**src/rtl/fadd_arbiter_if.sv**
```systemverilog
// Requester-side channel of the shared fadd arbiter: op request with
// valid/ready handshake plus the returned result pulse.
interface fadd_arbiter_if;
  logic        valid;
  logic        ready;
  logic        sub;
  logic [31:0] x1;
  logic [31:0] x2;
  logic        rsp_valid;
  logic [31:0] rsp_y;

  // Requester side drives the op and observes acceptance and result.
  modport master (
    output valid, sub, x1, x2,
    input  ready, rsp_valid, rsp_y
  );

  // Arbiter side accepts the op and returns the result.
  modport slave (
    input  valid, sub, x1, x2,
    output ready, rsp_valid, rsp_y
  );
endinterface

```
**src/rtl/fadd_arbiter.sv**
```systemverilog
// Shares one pipelined single-precision adder between two requesters.
// Round-robin issue, FSUB via x2 sign flip, and a tag pipeline that
// follows each op through the adder to route its result to its owner.
module fadd_arbiter #(
  parameter int unsigned LATENCY = 3
) (
  input  logic          sys_clk,
  input  logic          rst,
  fadd_arbiter_if.slave req0,
  fadd_arbiter_if.slave req1,
  output logic          fadd_valid,
  output logic [31:0]   fadd_x1,
  output logic [31:0]   fadd_x2,
  output logic          fadd_rstn,
  input  logic [31:0]   fadd_y,
  input  logic          fadd_out_valid,
  output logic          busy,
  output logic          err
);

  typedef enum logic {
    RR_REQ0 = 1'b0,
    RR_REQ1 = 1'b1
  } rr_t;

  rr_t              rr_q;
  rr_t              rr_d;
  logic             gnt_any;
  logic             gnt_id;
  logic [LATENCY:0] tag_v;
  logic [LATENCY:0] tag_id;
  logic             tail_v;
  logic             tail_id;
  logic             mismatch;

  // Round-robin pointer register.
  always_ff @(posedge sys_clk) begin
    if (rst) rr_q <= RR_REQ0;
    else     rr_q <= rr_d;
  end

  // Grant selection and next pointer; the adder never stalls, so a grant is an accept.
  always_comb begin
    gnt_any = 1'b0;
    gnt_id  = 1'b0;
    rr_d    = rr_q;
    if (!rst && (req0.valid || req1.valid)) begin
      gnt_any = 1'b1;
      gnt_id  = (req0.valid && req1.valid) ? (rr_q == RR_REQ1) : req1.valid;
      rr_d    = gnt_id ? RR_REQ0 : RR_REQ1;
    end
  end

  assign req0.ready = gnt_any & ~gnt_id;
  assign req1.ready = gnt_any &  gnt_id;

  // Issue valid register.
  always_ff @(posedge sys_clk) begin
    if (rst) fadd_valid <= 1'b0;
    else     fadd_valid <= gnt_any;
  end

  // Issue operand registers; subtraction folds into the x2 sign.
  always_ff @(posedge sys_clk) begin
    if (gnt_any) begin
      if (gnt_id) begin
        fadd_x1 <= req1.x1;
        fadd_x2 <= {req1.x2[31] ^ req1.sub, req1.x2[30:0]};
      end else begin
        fadd_x1 <= req0.x1;
        fadd_x2 <= {req0.x2[31] ^ req0.sub, req0.x2[30:0]};
      end
    end
  end

  // Tag pipeline: entry 0 loads with the issue register, tail lines up with fadd_out_valid.
  always_ff @(posedge sys_clk) begin
    if (rst) begin
      tag_v  <= '0;
      tag_id <= '0;
    end else begin
      tag_v  <= {tag_v[LATENCY-1:0], gnt_any};
      tag_id <= {tag_id[LATENCY-1:0], gnt_id};
    end
  end

  assign tail_v   = tag_v[LATENCY];
  assign tail_id  = tag_id[LATENCY];
  assign mismatch = fadd_out_valid ^ tail_v;

  // Both operands of the AND must be high, so a mismatch cycle never pulses a response.
  assign req0.rsp_valid = fadd_out_valid & tail_v & ~tail_id;
  assign req1.rsp_valid = fadd_out_valid & tail_v &  tail_id;
  assign req0.rsp_y     = fadd_y;
  assign req1.rsp_y     = fadd_y;

  // Sticky error flag on any adder/tag valid disagreement.
  always_ff @(posedge sys_clk) begin
    if (rst)           err <= 1'b0;
    else if (mismatch) err <= 1'b1;
  end

  assign busy      = fadd_valid | (|tag_v);
  assign fadd_rstn = ~rst;

endmodule

```
**src/flat_wrapper.sv**
```systemverilog
// flat-port wrapper written by rule: the top's interface ports become plain ports
module fadd_arbiter_flat 
#(
  parameter int unsigned LATENCY = 3
)
  (sys_clk, rst, fadd_valid, fadd_x1, fadd_x2, fadd_rstn, fadd_y, fadd_out_valid, busy, err, req0_valid, req0_sub, req0_x1, req0_x2, req0_ready, req0_rsp_valid, req0_rsp_y, req1_valid, req1_sub, req1_x1, req1_x2, req1_ready, req1_rsp_valid, req1_rsp_y);
  fadd_arbiter_if req0_i ();
  fadd_arbiter_if req1_i ();
  input  logic sys_clk;
  input  logic rst;
  output logic fadd_valid;
  output logic [31:0] fadd_x1;
  output logic [31:0] fadd_x2;
  output logic fadd_rstn;
  input  logic [31:0] fadd_y;
  input  logic fadd_out_valid;
  output logic busy;
  output logic err;
  input wire logic [$bits(req0_i.valid)-1:0] req0_valid;
  input wire logic [$bits(req0_i.sub)-1:0] req0_sub;
  input wire logic [$bits(req0_i.x1)-1:0] req0_x1;
  input wire logic [$bits(req0_i.x2)-1:0] req0_x2;
  output wire logic [$bits(req0_i.ready)-1:0] req0_ready;
  output wire logic [$bits(req0_i.rsp_valid)-1:0] req0_rsp_valid;
  output wire logic [$bits(req0_i.rsp_y)-1:0] req0_rsp_y;
  input wire logic [$bits(req1_i.valid)-1:0] req1_valid;
  input wire logic [$bits(req1_i.sub)-1:0] req1_sub;
  input wire logic [$bits(req1_i.x1)-1:0] req1_x1;
  input wire logic [$bits(req1_i.x2)-1:0] req1_x2;
  output wire logic [$bits(req1_i.ready)-1:0] req1_ready;
  output wire logic [$bits(req1_i.rsp_valid)-1:0] req1_rsp_valid;
  output wire logic [$bits(req1_i.rsp_y)-1:0] req1_rsp_y;
  assign req0_i.valid = req0_valid;
  assign req0_i.sub = req0_sub;
  assign req0_i.x1 = req0_x1;
  assign req0_i.x2 = req0_x2;
  assign req0_ready = req0_i.ready;
  assign req0_rsp_valid = req0_i.rsp_valid;
  assign req0_rsp_y = req0_i.rsp_y;
  assign req1_i.valid = req1_valid;
  assign req1_i.sub = req1_sub;
  assign req1_i.x1 = req1_x1;
  assign req1_i.x2 = req1_x2;
  assign req1_ready = req1_i.ready;
  assign req1_rsp_valid = req1_i.rsp_valid;
  assign req1_rsp_y = req1_i.rsp_y;
  fadd_arbiter #(.LATENCY(LATENCY)) u_core (.sys_clk(sys_clk), .rst(rst), .req0(req0_i), .req1(req1_i), .fadd_valid(fadd_valid), .fadd_x1(fadd_x1), .fadd_x2(fadd_x2), .fadd_rstn(fadd_rstn), .fadd_y(fadd_y), .fadd_out_valid(fadd_out_valid), .busy(busy), .err(err));
endmodule
```
**config.mk**
```make
export PLATFORM = asap7
export DESIGN_NAME = fadd_arbiter_flat
export DESIGN_NICKNAME = d
export VERILOG_FILES = /design/src/rtl/fadd_arbiter_if.sv /design/src/rtl/fadd_arbiter.sv /design/src/flat_wrapper.sv
export SDC_FILE = /design/constraint.sdc
export NUM_CORES = 1
export LEC_CHECK = 0
export BUFFER_PORTS_ARGS = -buffer_cell BUFx4_ASAP7_75t_R
export CAP_MARGIN = 20
export CORE_MARGIN = 1
export CORE_UTILIZATION = 44
export CORNER = TC
export DETAILED_ROUTE_END_ITERATION = 16
export PLACE_DENSITY = 0.8
export RECOVER_POWER = 100
export SYNTH_ARGS = -nofsm -noshare
export SYNTH_HDL_FRONTEND = slang
export SYNTH_SLANG_ARGS = --single-unit
```
**constraint.sdc**
```tcl
# times in ps, capacitances in fF
create_clock -name sys_clk -period 220 [get_ports sys_clk]
set_input_delay 22 -clock sys_clk [delete_from_list [all_inputs] [get_ports sys_clk]]
set_output_delay 22 -clock sys_clk [all_outputs]
set_load 0.5 [all_outputs]
```
==> results.sh, run 1 <==
export IMPL_outcome="complete, but fails checks"
export IMPL_violations="negative setup slack"
export IMPL_drt_first_pass_iters=4
export IMPL_gp_congestion=0.536
export IMPL_register_area_um2=21.6
export IMPL_avgSynthCellArea_um2=0.122
export IMPL_worst_ep_required_time_ps=198
export IMPL_drc=0
export IMPL_min_path_type="input port to flop"
export IMPL_finalCoreUtilization_pct=63.9
export IMPL_setup_worst_path_start_class="flop"
export IMPL_dpl_hpwl_um=1050
export IMPL_final_period_minus_worst_setup_slack_ps=232
export IMPL_synthToLayoutAreaGrowth_pct=42.9
export IMPL_count_of_mapped_cells_out_of_synthesis=452
export IMPL_final_critical_path_setup_slack_ps=-12.2
export IMPL_top_usage_layer="M2"
export IMPL_ff2ff_path_depth=6
export IMPL_synthesis_yosys_warnings=1
export IMPL_num_vias=4660
export IMPL_groute_usage_overall_pct=9.63
export IMPL_globalRoutem2Util_pct=19.9
export IMPL_first_global_vias=4431
export IMPL_wire_per_inst_um=1.97
export IMPL_max_cap_viol_count=0
export IMPL_grt_start_max_net_pins=66
export IMPL_die_x_um=13.2
export IMPL_io_pin_count=303
export IMPL_n_antenna_cell=0
export IMPL_rsz0062_at_grt="true"
export IMPL_numCtsBuffers=9
export IMPL_floorplan_core_area_um2=123
export IMPL_grt_use_m3_pct=15.8
export IMPL_fillerInstances=597
export IMPL_final_layout_size_suffix_gt1_share_pct=65.4
export IMPL_cts_num_sinks=74
export IMPL_setup_viol=36
export IMPL_min_delay_path_depth=3
export IMPL_htree_num_levels=3
export IMPL_max_clock_freq_ghz=4.31
export IMPL_grt_pass1_wl_um=2150
export IMPL_initial_core_util_pct=44.7
export IMPL_slew_headroom_pct=65.2
export IMPL_insertion_delay_ps=63
export IMPL_ys_seq_elements=74
export IMPL_fp_row_count=41
export IMPL_cts_buffer_depth=2
export IMPL_worst_slew_pin_transition_ps=111
export IMPL_final_min_period_over_clock_period_pct=106
export IMPL_grtUsagem4_pct=5.67
export IMPL_place_port_buffers=206
export IMPL_syn_area_um2=55.1
export IMPL_clkSlewWorstSetupHoldPaths_ps=23
export IMPL_clk_root_buffer_cell="BUFx4_ASAP7_75t_R"
export IMPL_via_per_inst=6.39
export IMPL_die_height_um=13.2
export IMPL_crit_path_max_fanout=3
export IMPL_end_kind="output port"
export IMPL_worst_clock_skew_ps=3.74
export IMPL_critical_path_class="flop to output port"
export IMPL_tritoncts="built"
export IMPL_power_leakage_nw=71.8
export IMPL_timing_critical_path_arrival_ps=210
export IMPL_report_power_total_mw=1.13
export IMPL_postSynthNetCount=619
export IMPL_timing_final_max_slew_violations=0
export IMPL_final_hold_violation_count=0
export IMPL_power_density_nw_per_um2=14400
export IMPL_floorplan_die_area_um2=174
export IMPL_synth_cell_types=22
export IMPL_synth_sequential_area_ratio_pct=39.2
export IMPL_postRouteAntennaNets=0
export IMPL_drtIter0Drc=80
export IMPL_power_ir_vdd_worst_mv=9.29
export IMPL_multi_input_comb_area_um2=22.7
export IMPL_gr_total_overflow=0
export IMPL_routed_wl_um=1430
export IMPL_design_final_nets=809
==> layout make-up <==
cell class              count  area share (%)
clock buffers              15            2.06
repair buffers            271            34.4
clock inverters             1          0.0926
well taps                  82            3.04
multi-input cells         212            28.8
inverters                  74            4.22
flip-flops and latches     74            27.4
==> synth_stat cells <==
library cell / instances / share of area [%]
AND3x1_ASAP7_75t_R: 2 / 0.32
BUFx3_ASAP7_75t_R: 6 / 0.95
AO22x1_ASAP7_75t_R: 4 / 0.95
INVx6_ASAP7_75t_R: 1 / 0.21
OR2x2_ASAP7_75t_R: 63 / 10
AO22x2_ASAP7_75t_R: 59 / 16
AO21x1_ASAP7_75t_R: 64 / 10
BUFx12f_ASAP7_75t_R: 1 / 0.48
OA211x2_ASAP7_75t_R: 3 / 0.64
DFFHQNx1_ASAP7_75t_R: 74 / 39
BUFx6f_ASAP7_75t_R: 7 / 1.9
BUFx2_ASAP7_75t_R: 78 / 10
OA31x2_ASAP7_75t_R: 1 / 0.40
INVx1_ASAP7_75t_R: 72 / 5.7
AND2x2_ASAP7_75t_R: 1 / 0.16
NOR2x1_ASAP7_75t_R: 7 / 1.1
AND4x1_ASAP7_75t_R: 1 / 0.19
OA21x2_ASAP7_75t_R: 3 / 0.56
XOR2x2_ASAP7_75t_R: 1 / 0.29
XNOR2x2_ASAP7_75t_R: 2 / 0.58
NAND2x1_ASAP7_75t_R: 1 / 0.16
INVx2_ASAP7_75t_R: 1 / 0.11
==> path summary, 6_finish.rpt <==
path,from,endpoint,slack (ps)
min reg2reg,u_core.tag_id[1],u_core.tag_id[2],48
max reg2reg,u_core.rr_q,u_core.fadd_x1[18],-12
max,u_core.rr_q,req1_ready,-12
min,req1_x2[29],u_core.fadd_x2[29],4
==> cells by family after synthesis <==
group	Yosys count	share of synthesized area, %
and+or+nand+nor	75	11.9
buffers and inverters	166	19.7
xor gates and xnor gates	3	0.874
DFF	74	39.2
AOI/OAI and AO/OA	134	28.3
==> where the power goes <==
| part | total (mW) | internal [mW] | switching, mW |
|---|---|---|---|
| registers | 0.489 | 0.472 | 0.0167 |
| logic | 0.376 | 0.255 | 0.121 |
| clock network | 0.266 | 0.131 | 0.136 |
| total | 1.13 | 0.858 | 0.274 |
==> sequential cells by signal, indices dropped and copies added, names as in the netlist <==
signal / count
u_core.err: 1
u_core.fadd_x1: 32
u_core.fadd_x2: 32
u_core.rr_q: 1
u_core.tag_id: 4
u_core.tag_v: 4
==> worst max-delay path, stage by stage (launching register included) <==
cell                  delay (ps)
DFFHQNx1_ASAP7_75t_R          61
INVx1_ASAP7_75t_R             15
OA211x2_ASAP7_75t_R           36
BUFx6f_ASAP7_75t_R            20
BUFx6f_ASAP7_75t_R            15
==> layer usage <==
layer  up-vias  wire length, um
M1        1778                -
M2        2258              494
M3         401              600
M4         199              194
M5          24              138
M6           0                5
M7           -                0
==> stage by stage <==
stage / setup slack [ps] / std cells / TNS (ps) / hold slack [ps] / area (um^2)
2_1_floorplan: 18.5 / 452 / 0 / 32.7 / 55.1
3_3_place_gp: 9.11 / 657 / 0 / 44.0 / 72.2
3_5_place_dp: 4.62 / 657 / 0 / 44.0 / 72.2
4_1_cts: -12.9 / 682 / -250 / 0.777 / 75.0
5_1_grt: -19.9 / 729 / -409 / -0.419 / 78.7
6_report: -12.2 / 729 / -208 / 3.64 / 78.7
==> cells in the final DEF, fill, tap and decap left out <==
master	instances
AO22x2_ASAP7_75t_R	59
NOR2x1_ASAP7_75t_R	7
OA211x2_ASAP7_75t_R	3
INVx1_ASAP7_75t_R	72
BUFx6f_ASAP7_75t_R	5
XOR2x2_ASAP7_75t_R	1
AO21x1_ASAP7_75t_R	63
INVx6_ASAP7_75t_R	1
AO21x2_ASAP7_75t_R	1
BUFx12f_ASAP7_75t_R	4
INVx2_ASAP7_75t_R	1
BUFx4f_ASAP7_75t_R	4
INVx3_ASAP7_75t_R	1
AND4x1_ASAP7_75t_R	1
XNOR2x2_ASAP7_75t_R	2
AND3x1_ASAP7_75t_R	2
AO22x1_ASAP7_75t_R	4
BUFx4_ASAP7_75t_R	210
OA21x2_ASAP7_75t_R	3
AND2x2_ASAP7_75t_R	1
OR2x2_ASAP7_75t_R	63
BUFx10_ASAP7_75t_R	2
BUFx3_ASAP7_75t_R	8
OA31x2_ASAP7_75t_R	1
BUFx2_ASAP7_75t_R	53
NAND2x1_ASAP7_75t_R	1
DFFHQNx1_ASAP7_75t_R	74
==> repair_timing <==
action	4_1_cts	5_1_grt
hold endpoints to repair	9	45
hold buffers	3	45
gates resized for setup	10	9
setup buffers	6	2
endpoints found under the setup margin	2	69
gates cloned	1	0
pin swaps	2	4
Power figures use the tool's default switching activity.
==> run 2, diff against run 1 <==
CORE_MARGIN = 2   (was 1)
==> results.sh, run 2 (synthesis gave the netlist of run 1 again) <==
export IMPL_outcome="complete, but fails checks"
export IMPL_violations="negative setup slack"
export IMPL_end_kind="output port"
export IMPL_m3_length_um=695
export IMPL_internal_power_mw=0.931
export IMPL_cts_buffer_depth=2
export IMPL_net_switching_power_mw=0.287
export IMPL_crit_reg2reg_capture="u_core.fadd_x1[11]"
export IMPL_min_path_type="input port to flop"
export IMPL_power_share_combinational_pct=32.2
export IMPL_fin_worst_hold_slack_ps=3.57
export IMPL_design_final_nets=834
export IMPL_insertion_delay_ps=63
export IMPL_postRouteAntennaNets=0
export IMPL_groute_usage_overall_pct=8.40
export IMPL_r2r_start="u_core.rr_q"
export IMPL_drt_first_pass_iters=4
export IMPL_drt_m2_wl_um=559
export IMPL_power_switching_fraction_pct=23.6
export IMPL_critical_path_class="flop to output port"
export IMPL_worst_ep_required_time_ps=198
export IMPL_whs_endpoint="u_core.fadd_x2[17]"
export IMPL_final_min_period_over_clock_period_pct=107
export IMPL_final_layout_size_suffix_gt1_share_pct=66.7
export IMPL_clkPwrFrac_pct=27.6
export IMPL_routed_wl_um=1700
export IMPL_final_period_minus_worst_setup_slack_ps=234
export IMPL_top_usage_layer="M2"
export IMPL_clkSlewWorstSetupHoldPaths_ps=23
export IMPL_die_height_um=15.2
export IMPL_drtIter0Drc=89
export IMPL_timing_critical_path_arrival_ps=212
export IMPL_final_critical_path_setup_slack_ps=-14.4
export IMPL_crit_path_max_fanout=3
export IMPL_ff2ff_setup_slack_ps=-10
export IMPL_hp_start="req1_x2[17]"
export IMPL_worst_clock_skew_ps=3.47
export IMPL_report_power_total_mw=1.22
export IMPL_timing_final_max_slew_violations=0
export IMPL_n_antenna_cell=0
export IMPL_worst_slew_pin_transition_ps=143
export IMPL_sequentialPowerShare_pct=40.2
export IMPL_power_density_nw_per_um2=14900
export IMPL_via_per_inst=6.28
export IMPL_io_pin_count=303
export IMPL_setup_viol=44
export IMPL_max_cap_viol_count=0
export IMPL_most_common_cell_after_layout_fill_and_taps_aside="BUFx4_ASAP7_75t_R"
export IMPL_gr_total_overflow=0
export IMPL_grt_use_m3_pct=13.9
export IMPL_floorplan_core_area_um2=120
export IMPL_initial_core_util_pct=45.8
export IMPL_floorplan_die_area_um2=231
export IMPL_min_delay_path_depth=3
export IMPL_route_m4_wl_um=237
export IMPL_ff2ff_path_depth=6
export IMPL_grt_pass1_wl_um=2400
export IMPL_wire_per_inst_um=2.26
export IMPL_layout_cells_most_common_list="210 x BUFx4_ASAP7_75t_R, 74 x DFFHQNx1_ASAP7_75t_R, 72 x INVx1_ASAP7_75t_R, 72 x BUFx2_ASAP7_75t_R"
export IMPL_top_regs="u_core.fadd_x1: 32 flops, u_core.fadd_x2: 32 flops"
export IMPL_power_leakage_nw=76.4
export IMPL_grt_start_max_net_pins=66
export IMPL_place_port_buffers=206
export IMPL_dpl_hpwl_um=1260
export IMPL_multi_input_comb_area_um2=22.7
export IMPL_setup_worst_path_start_class="flop"
export IMPL_cts_num_sinks=74
export IMPL_drc=0
export IMPL_rsz0062_at_grt="true"
export IMPL_fillerInstances=532
export IMPL_first_global_vias=4422
export IMPL_num_vias=4719
export IMPL_clk_root_buffer_cell="BUFx4_ASAP7_75t_R"
export IMPL_gp_congestion=0.555
export IMPL_slew_headroom_pct=55.4
export IMPL_register_area_um2=21.6
export IMPL_final_hold_violation_count=0
export IMPL_max_clock_freq_ghz=4.27
export IMPL_power_ir_vdd_worst_mv=9.55
export IMPL_synthToLayoutAreaGrowth_pct=48.6
export IMPL_tritoncts="built"
export IMPL_die_x_um=15.2
export IMPL_htree_num_levels=3
export IMPL_grtUsagem4_pct=5.80
export IMPL_fp_row_count=40
export IMPL_numCtsBuffers=9
export IMPL_globalRoutem2Util_pct=15.7
[run 2: cell types whose count changed in the layout (fill, tap and decap cells not counted)]
cell and change:
BUFx2_ASAP7_75t_R +19, BUFx3_ASAP7_75t_R -3, BUFx10_ASAP7_75t_R +2, BUFx6f_ASAP7_75t_R +2, BUFx12f_ASAP7_75t_R +3, BUFx4f_ASAP7_75t_R +1, BUFx24_ASAP7_75t_R +1
[run 2: per-stage QoR]
step	TNS [ps]	setup slack [ps]	util [%]	std cells	instance area, um^2
after floorplan	0	18.5	-	452	55.1
after global placement	0	13.0	60.4	658	72.6
after detailed placement	0	12.3	60.4	658	72.6
after CTS	-340	-16.9	64.8	709	77.9
after global routing	-445	-22.4	68.1	752	81.8
final	-257	-14.4	68.1	752	81.8
[run 2: critical path: stages (launching register included)]
cell                  delay (ps)
DFFHQNx1_ASAP7_75t_R          60
INVx1_ASAP7_75t_R             17
OA211x2_ASAP7_75t_R           37
BUFx6f_ASAP7_75t_R            20
BUFx6f_ASAP7_75t_R            15
[run 2: cell type report]
class / count / share of cell area (%)
Timing Repair Buffer: 296 / 36.2
Multi-Input combinational cell: 212 / 27.7
Sequential cell: 74 / 26.4
Inverter: 74 / 4.06
Tap cell: 80 / 2.85
Clock buffer: 15 / 2.69
Clock inverter: 1 / 0.0891
[run 2: timing repair]
action | 4_1_cts | 5_1_grt
endpoints found under the setup margin | 3 | 68
pin swaps | 2 | 5
setup buffers | 6 | 2
cloned | 1 | 2
hold endpoints to repair | 34 | 38
hold buffers | 28 | 40
gates resized for setup | 9 | 15
[run 2: power by group through the flow]
stage / logic (mW) / clock network (mW) / registers (mW)
2_1_floorplan: 0.201 / 0 / 0.503
3_3_place_gp: 0.357 / 0 / 0.504
3_5_place_dp: 0.360 / 0 / 0.504
4_1_cts: 0.377 / 0.340 / 0.489
5_1_grt: 0.411 / 0.352 / 0.492
6_report: 0.393 / 0.337 / 0.489
[run 2: worst max path at each step]
| stage | from | to | slack (ps) | cells past startpoint |
|---|---|---|---|---|
| 5_1_grt | u_core.rr_q | req1_ready | -22 | 4 |
| 4_1_cts | u_core.rr_q | req1_ready | -17 | 4 |
| 2_1_floorplan | u_core.rr_q | u_core.fadd_x1[0] | 18 | 6 |
| 3_3_place_gp | u_core.rr_q | u_core.fadd_x1[29] | 13 | 5 |
| 6_report | u_core.rr_q | req1_ready | -14 | 4 |
| 3_5_place_dp | u_core.rr_q | u_core.fadd_x1[30] | 12 | 5 |
[run 2: layer usage]
metal | vias to the layer above | share of wire [%]
M7 | - | 0
M6 | 0 | 0.29
M5 | 26 | 12
M4 | 182 | 14
M3 | 376 | 41
M2 | 2307 | 33
M1 | 1828 | -
==> run 3, diff against run 2 <==
CORE_ASPECT_RATIO = 0.8   (was not set)
==> results.sh, run 3 (synthesis gave the netlist of run 1 again) <==
export IMPL_outcome="complete, but fails checks"
export IMPL_violations="negative setup slack"
export IMPL_crit_path_max_fanout=3
export IMPL_gp_congestion=0.579
export IMPL_initial_core_util_pct=45.6
export IMPL_tritoncts="built"
export IMPL_grtUsagem4_pct=6.13
export IMPL_drc=0
export IMPL_setup_viol=66
export IMPL_design_final_nets=816
export IMPL_final_critical_path_setup_slack_ps=-17.5
export IMPL_r2r_start="u_core.rr_q"
export IMPL_layout_cells_most_common_list="212 x BUFx4_ASAP7_75t_R, 74 x DFFHQNx1_ASAP7_75t_R, 72 x INVx1_ASAP7_75t_R"
export IMPL_ff2ff_path_depth=7
export IMPL_place_port_buffers=206
export IMPL_n_antenna_cell=0
export IMPL_rsz0062_at_grt="true"
export IMPL_final_min_period_over_clock_period_pct=108
export IMPL_top_regs="u_core.fadd_x1: 32 flops, u_core.fadd_x2: 32 flops"
export IMPL_grt_start_max_net_pins=37
export IMPL_gr_total_overflow=0
export IMPL_htree_num_levels=3
export IMPL_fp_row_count=36
export IMPL_slew_headroom_pct=61.8
export IMPL_dpl_hpwl_um=1250
export IMPL_floorplan_die_area_um2=231
export IMPL_power_ir_vdd_worst_mv=5.50
export IMPL_postRouteAntennaNets=0
export IMPL_grt_use_m3_pct=13.3
export IMPL_final_period_minus_worst_setup_slack_ps=238
export IMPL_max_clock_freq_ghz=4.21
export IMPL_clkSlewWorstSetupHoldPaths_ps=26
export IMPL_crit_reg2reg_capture="u_core.fadd_x1[12]"
export IMPL_insertion_delay_ps=63
export IMPL_routed_wl_um=1700
export IMPL_num_vias=4753
export IMPL_timing_final_max_slew_violations=0
export IMPL_timing_critical_path_max_delay_family="flip-flops"
export IMPL_min_delay_path_depth=3
export IMPL_numCtsBuffers=9
export IMPL_power_leakage_nw=76.1
export IMPL_timing_critical_path_cells="INVx1, OA211x2, BUFx12f, BUFx6f"
export IMPL_hp_start="req1_x1[16]"
export IMPL_whs_endpoint="u_core.fadd_x1[16]"
export IMPL_most_common_cell_after_layout_fill_and_taps_aside="BUFx4_ASAP7_75t_R"
export IMPL_critical_path_class="flop to output port"
export IMPL_worst_clock_skew_ps=4.18
export IMPL_groute_usage_overall_pct=8.20
export IMPL_final_hold_violation_count=0
export IMPL_die_x_um=16.5
export IMPL_max_cap_viol_count=0
export IMPL_synthToLayoutAreaGrowth_pct=46.5
export IMPL_final_layout_size_suffix_gt1_share_pct=65.7
export IMPL_power_density_nw_per_um2=15400
export IMPL_end_kind="output port"
export IMPL_worst_slew_pin_transition_ps=122
export IMPL_top_usage_layer="M2"
export IMPL_drt_first_pass_iters=4
export IMPL_timing_critical_path_arrival_ps=216
export IMPL_setup_worst_path_start_class="flop"
export IMPL_tns_ps=-818
export IMPL_fin_worst_hold_slack_ps=2.20
export IMPL_timing_critical_path_slowest_stage_cell="DFFHQNx1_ASAP7_75t_R"
export IMPL_clk_root_buffer_cell="BUFx4_ASAP7_75t_R"
export IMPL_critical_path_max_stage_delay_ps=62
export IMPL_worst_ep_required_time_ps=198
export IMPL_ff2ff_setup_slack_ps=-17
export IMPL_via_per_inst=6.55
export IMPL_drtIter0Drc=83
export IMPL_floorplan_core_area_um2=121
export IMPL_cts_num_sinks=74
export IMPL_min_path_type="input port to flop"
export IMPL_first_global_vias=4336
export IMPL_report_power_total_mw=1.24
export IMPL_wire_per_inst_um=2.34
export IMPL_cts_buffer_depth=2
export IMPL_die_height_um=14.0
export IMPL_number_of_buffer_and_inverter_stages_on_the_critical_path=3
export IMPL_globalRoutem2Util_pct=16.3
export IMPL_io_pin_count=303
export IMPL_grt_pass1_wl_um=2360
run 3: cell count changes in the layout (fill, tap and decap cells not counted), sizes merged:
cell / delta
BUF: -19
INV: +1
run 3: worst max path at each step:
| stage | startpoint | to | cells past startpoint |
|---|---|---|---|
| global placement | u_core.rr_q | u_core.fadd_x1[22] | 5 |
| detailed placement | u_core.rr_q | u_core.fadd_x1[15] | 5 |
| finish | u_core.rr_q | req1_ready | 4 |
| global route | u_core.rr_q | req1_ready | 4 |
| floorplan | u_core.rr_q | u_core.fadd_x1[0] | 6 |
| CTS | u_core.rr_q | req1_ready | 4 |
run 3: power breakdown:
part           leakage, nW  internal (mW)  switching, mW  total [mW]
Clock                 3.51          0.215          0.152       0.367
Combinational         55.6          0.262          0.126       0.388
Sequential            17.0          0.472         0.0165       0.488
Total                 76.1          0.949          0.295        1.24
run 3: what timing repair did:
action | 4_1_cts | 5_1_grt
endpoints found under the hold margin | 12 | 40
setup buffers | 7 | 3
hold buffers | 7 | 40
setup endpoints to repair | 3 | 69
cloned | 2 | 4
pin swaps | 2 | 18
gates resized for setup | 15 | 14
run 3: metrics by stage:
| stage | std cells | setup WS [ps] | area (um^2) | utilization [%] |
|---|---|---|---|---|
| after global placement | 647 | 11.2 | 71.9 | 59.6 |
| final | 726 | -17.5 | 80.6 | 66.8 |
| after CTS | 679 | -19.7 | 76.5 | 63.3 |
| after detailed placement | 647 | 6.00 | 71.9 | 59.6 |
| after global routing | 726 | -23.5 | 80.6 | 66.8 |
| after floorplan | 452 | 18.5 | 55.1 | - |
run 3: layer usage:
metal	routed length, um	part of all wire [%]
M2	572	34
M3	661	39
M4	278	16
M5	176	10
M6	9	0.53
M7	0	0
run 3: area by class of cell:
type                    instances  area (um^2)
clock buffers                  14         2.32
clock inverters                 2        0.204
fillers                       576         40.1
inverters                      74         3.32
multi-input cells             212         22.7
flip-flops and latches         74         21.6
well taps                      72         2.10
repair buffers                278         28.4
run 3: tightest hold or removal path, cell delays in order:
cell and delay (ps):
BUFx4_ASAP7_75t_R 22, AO21x1_ASAP7_75t_R 20, AO22x2_ASAP7_75t_R 18
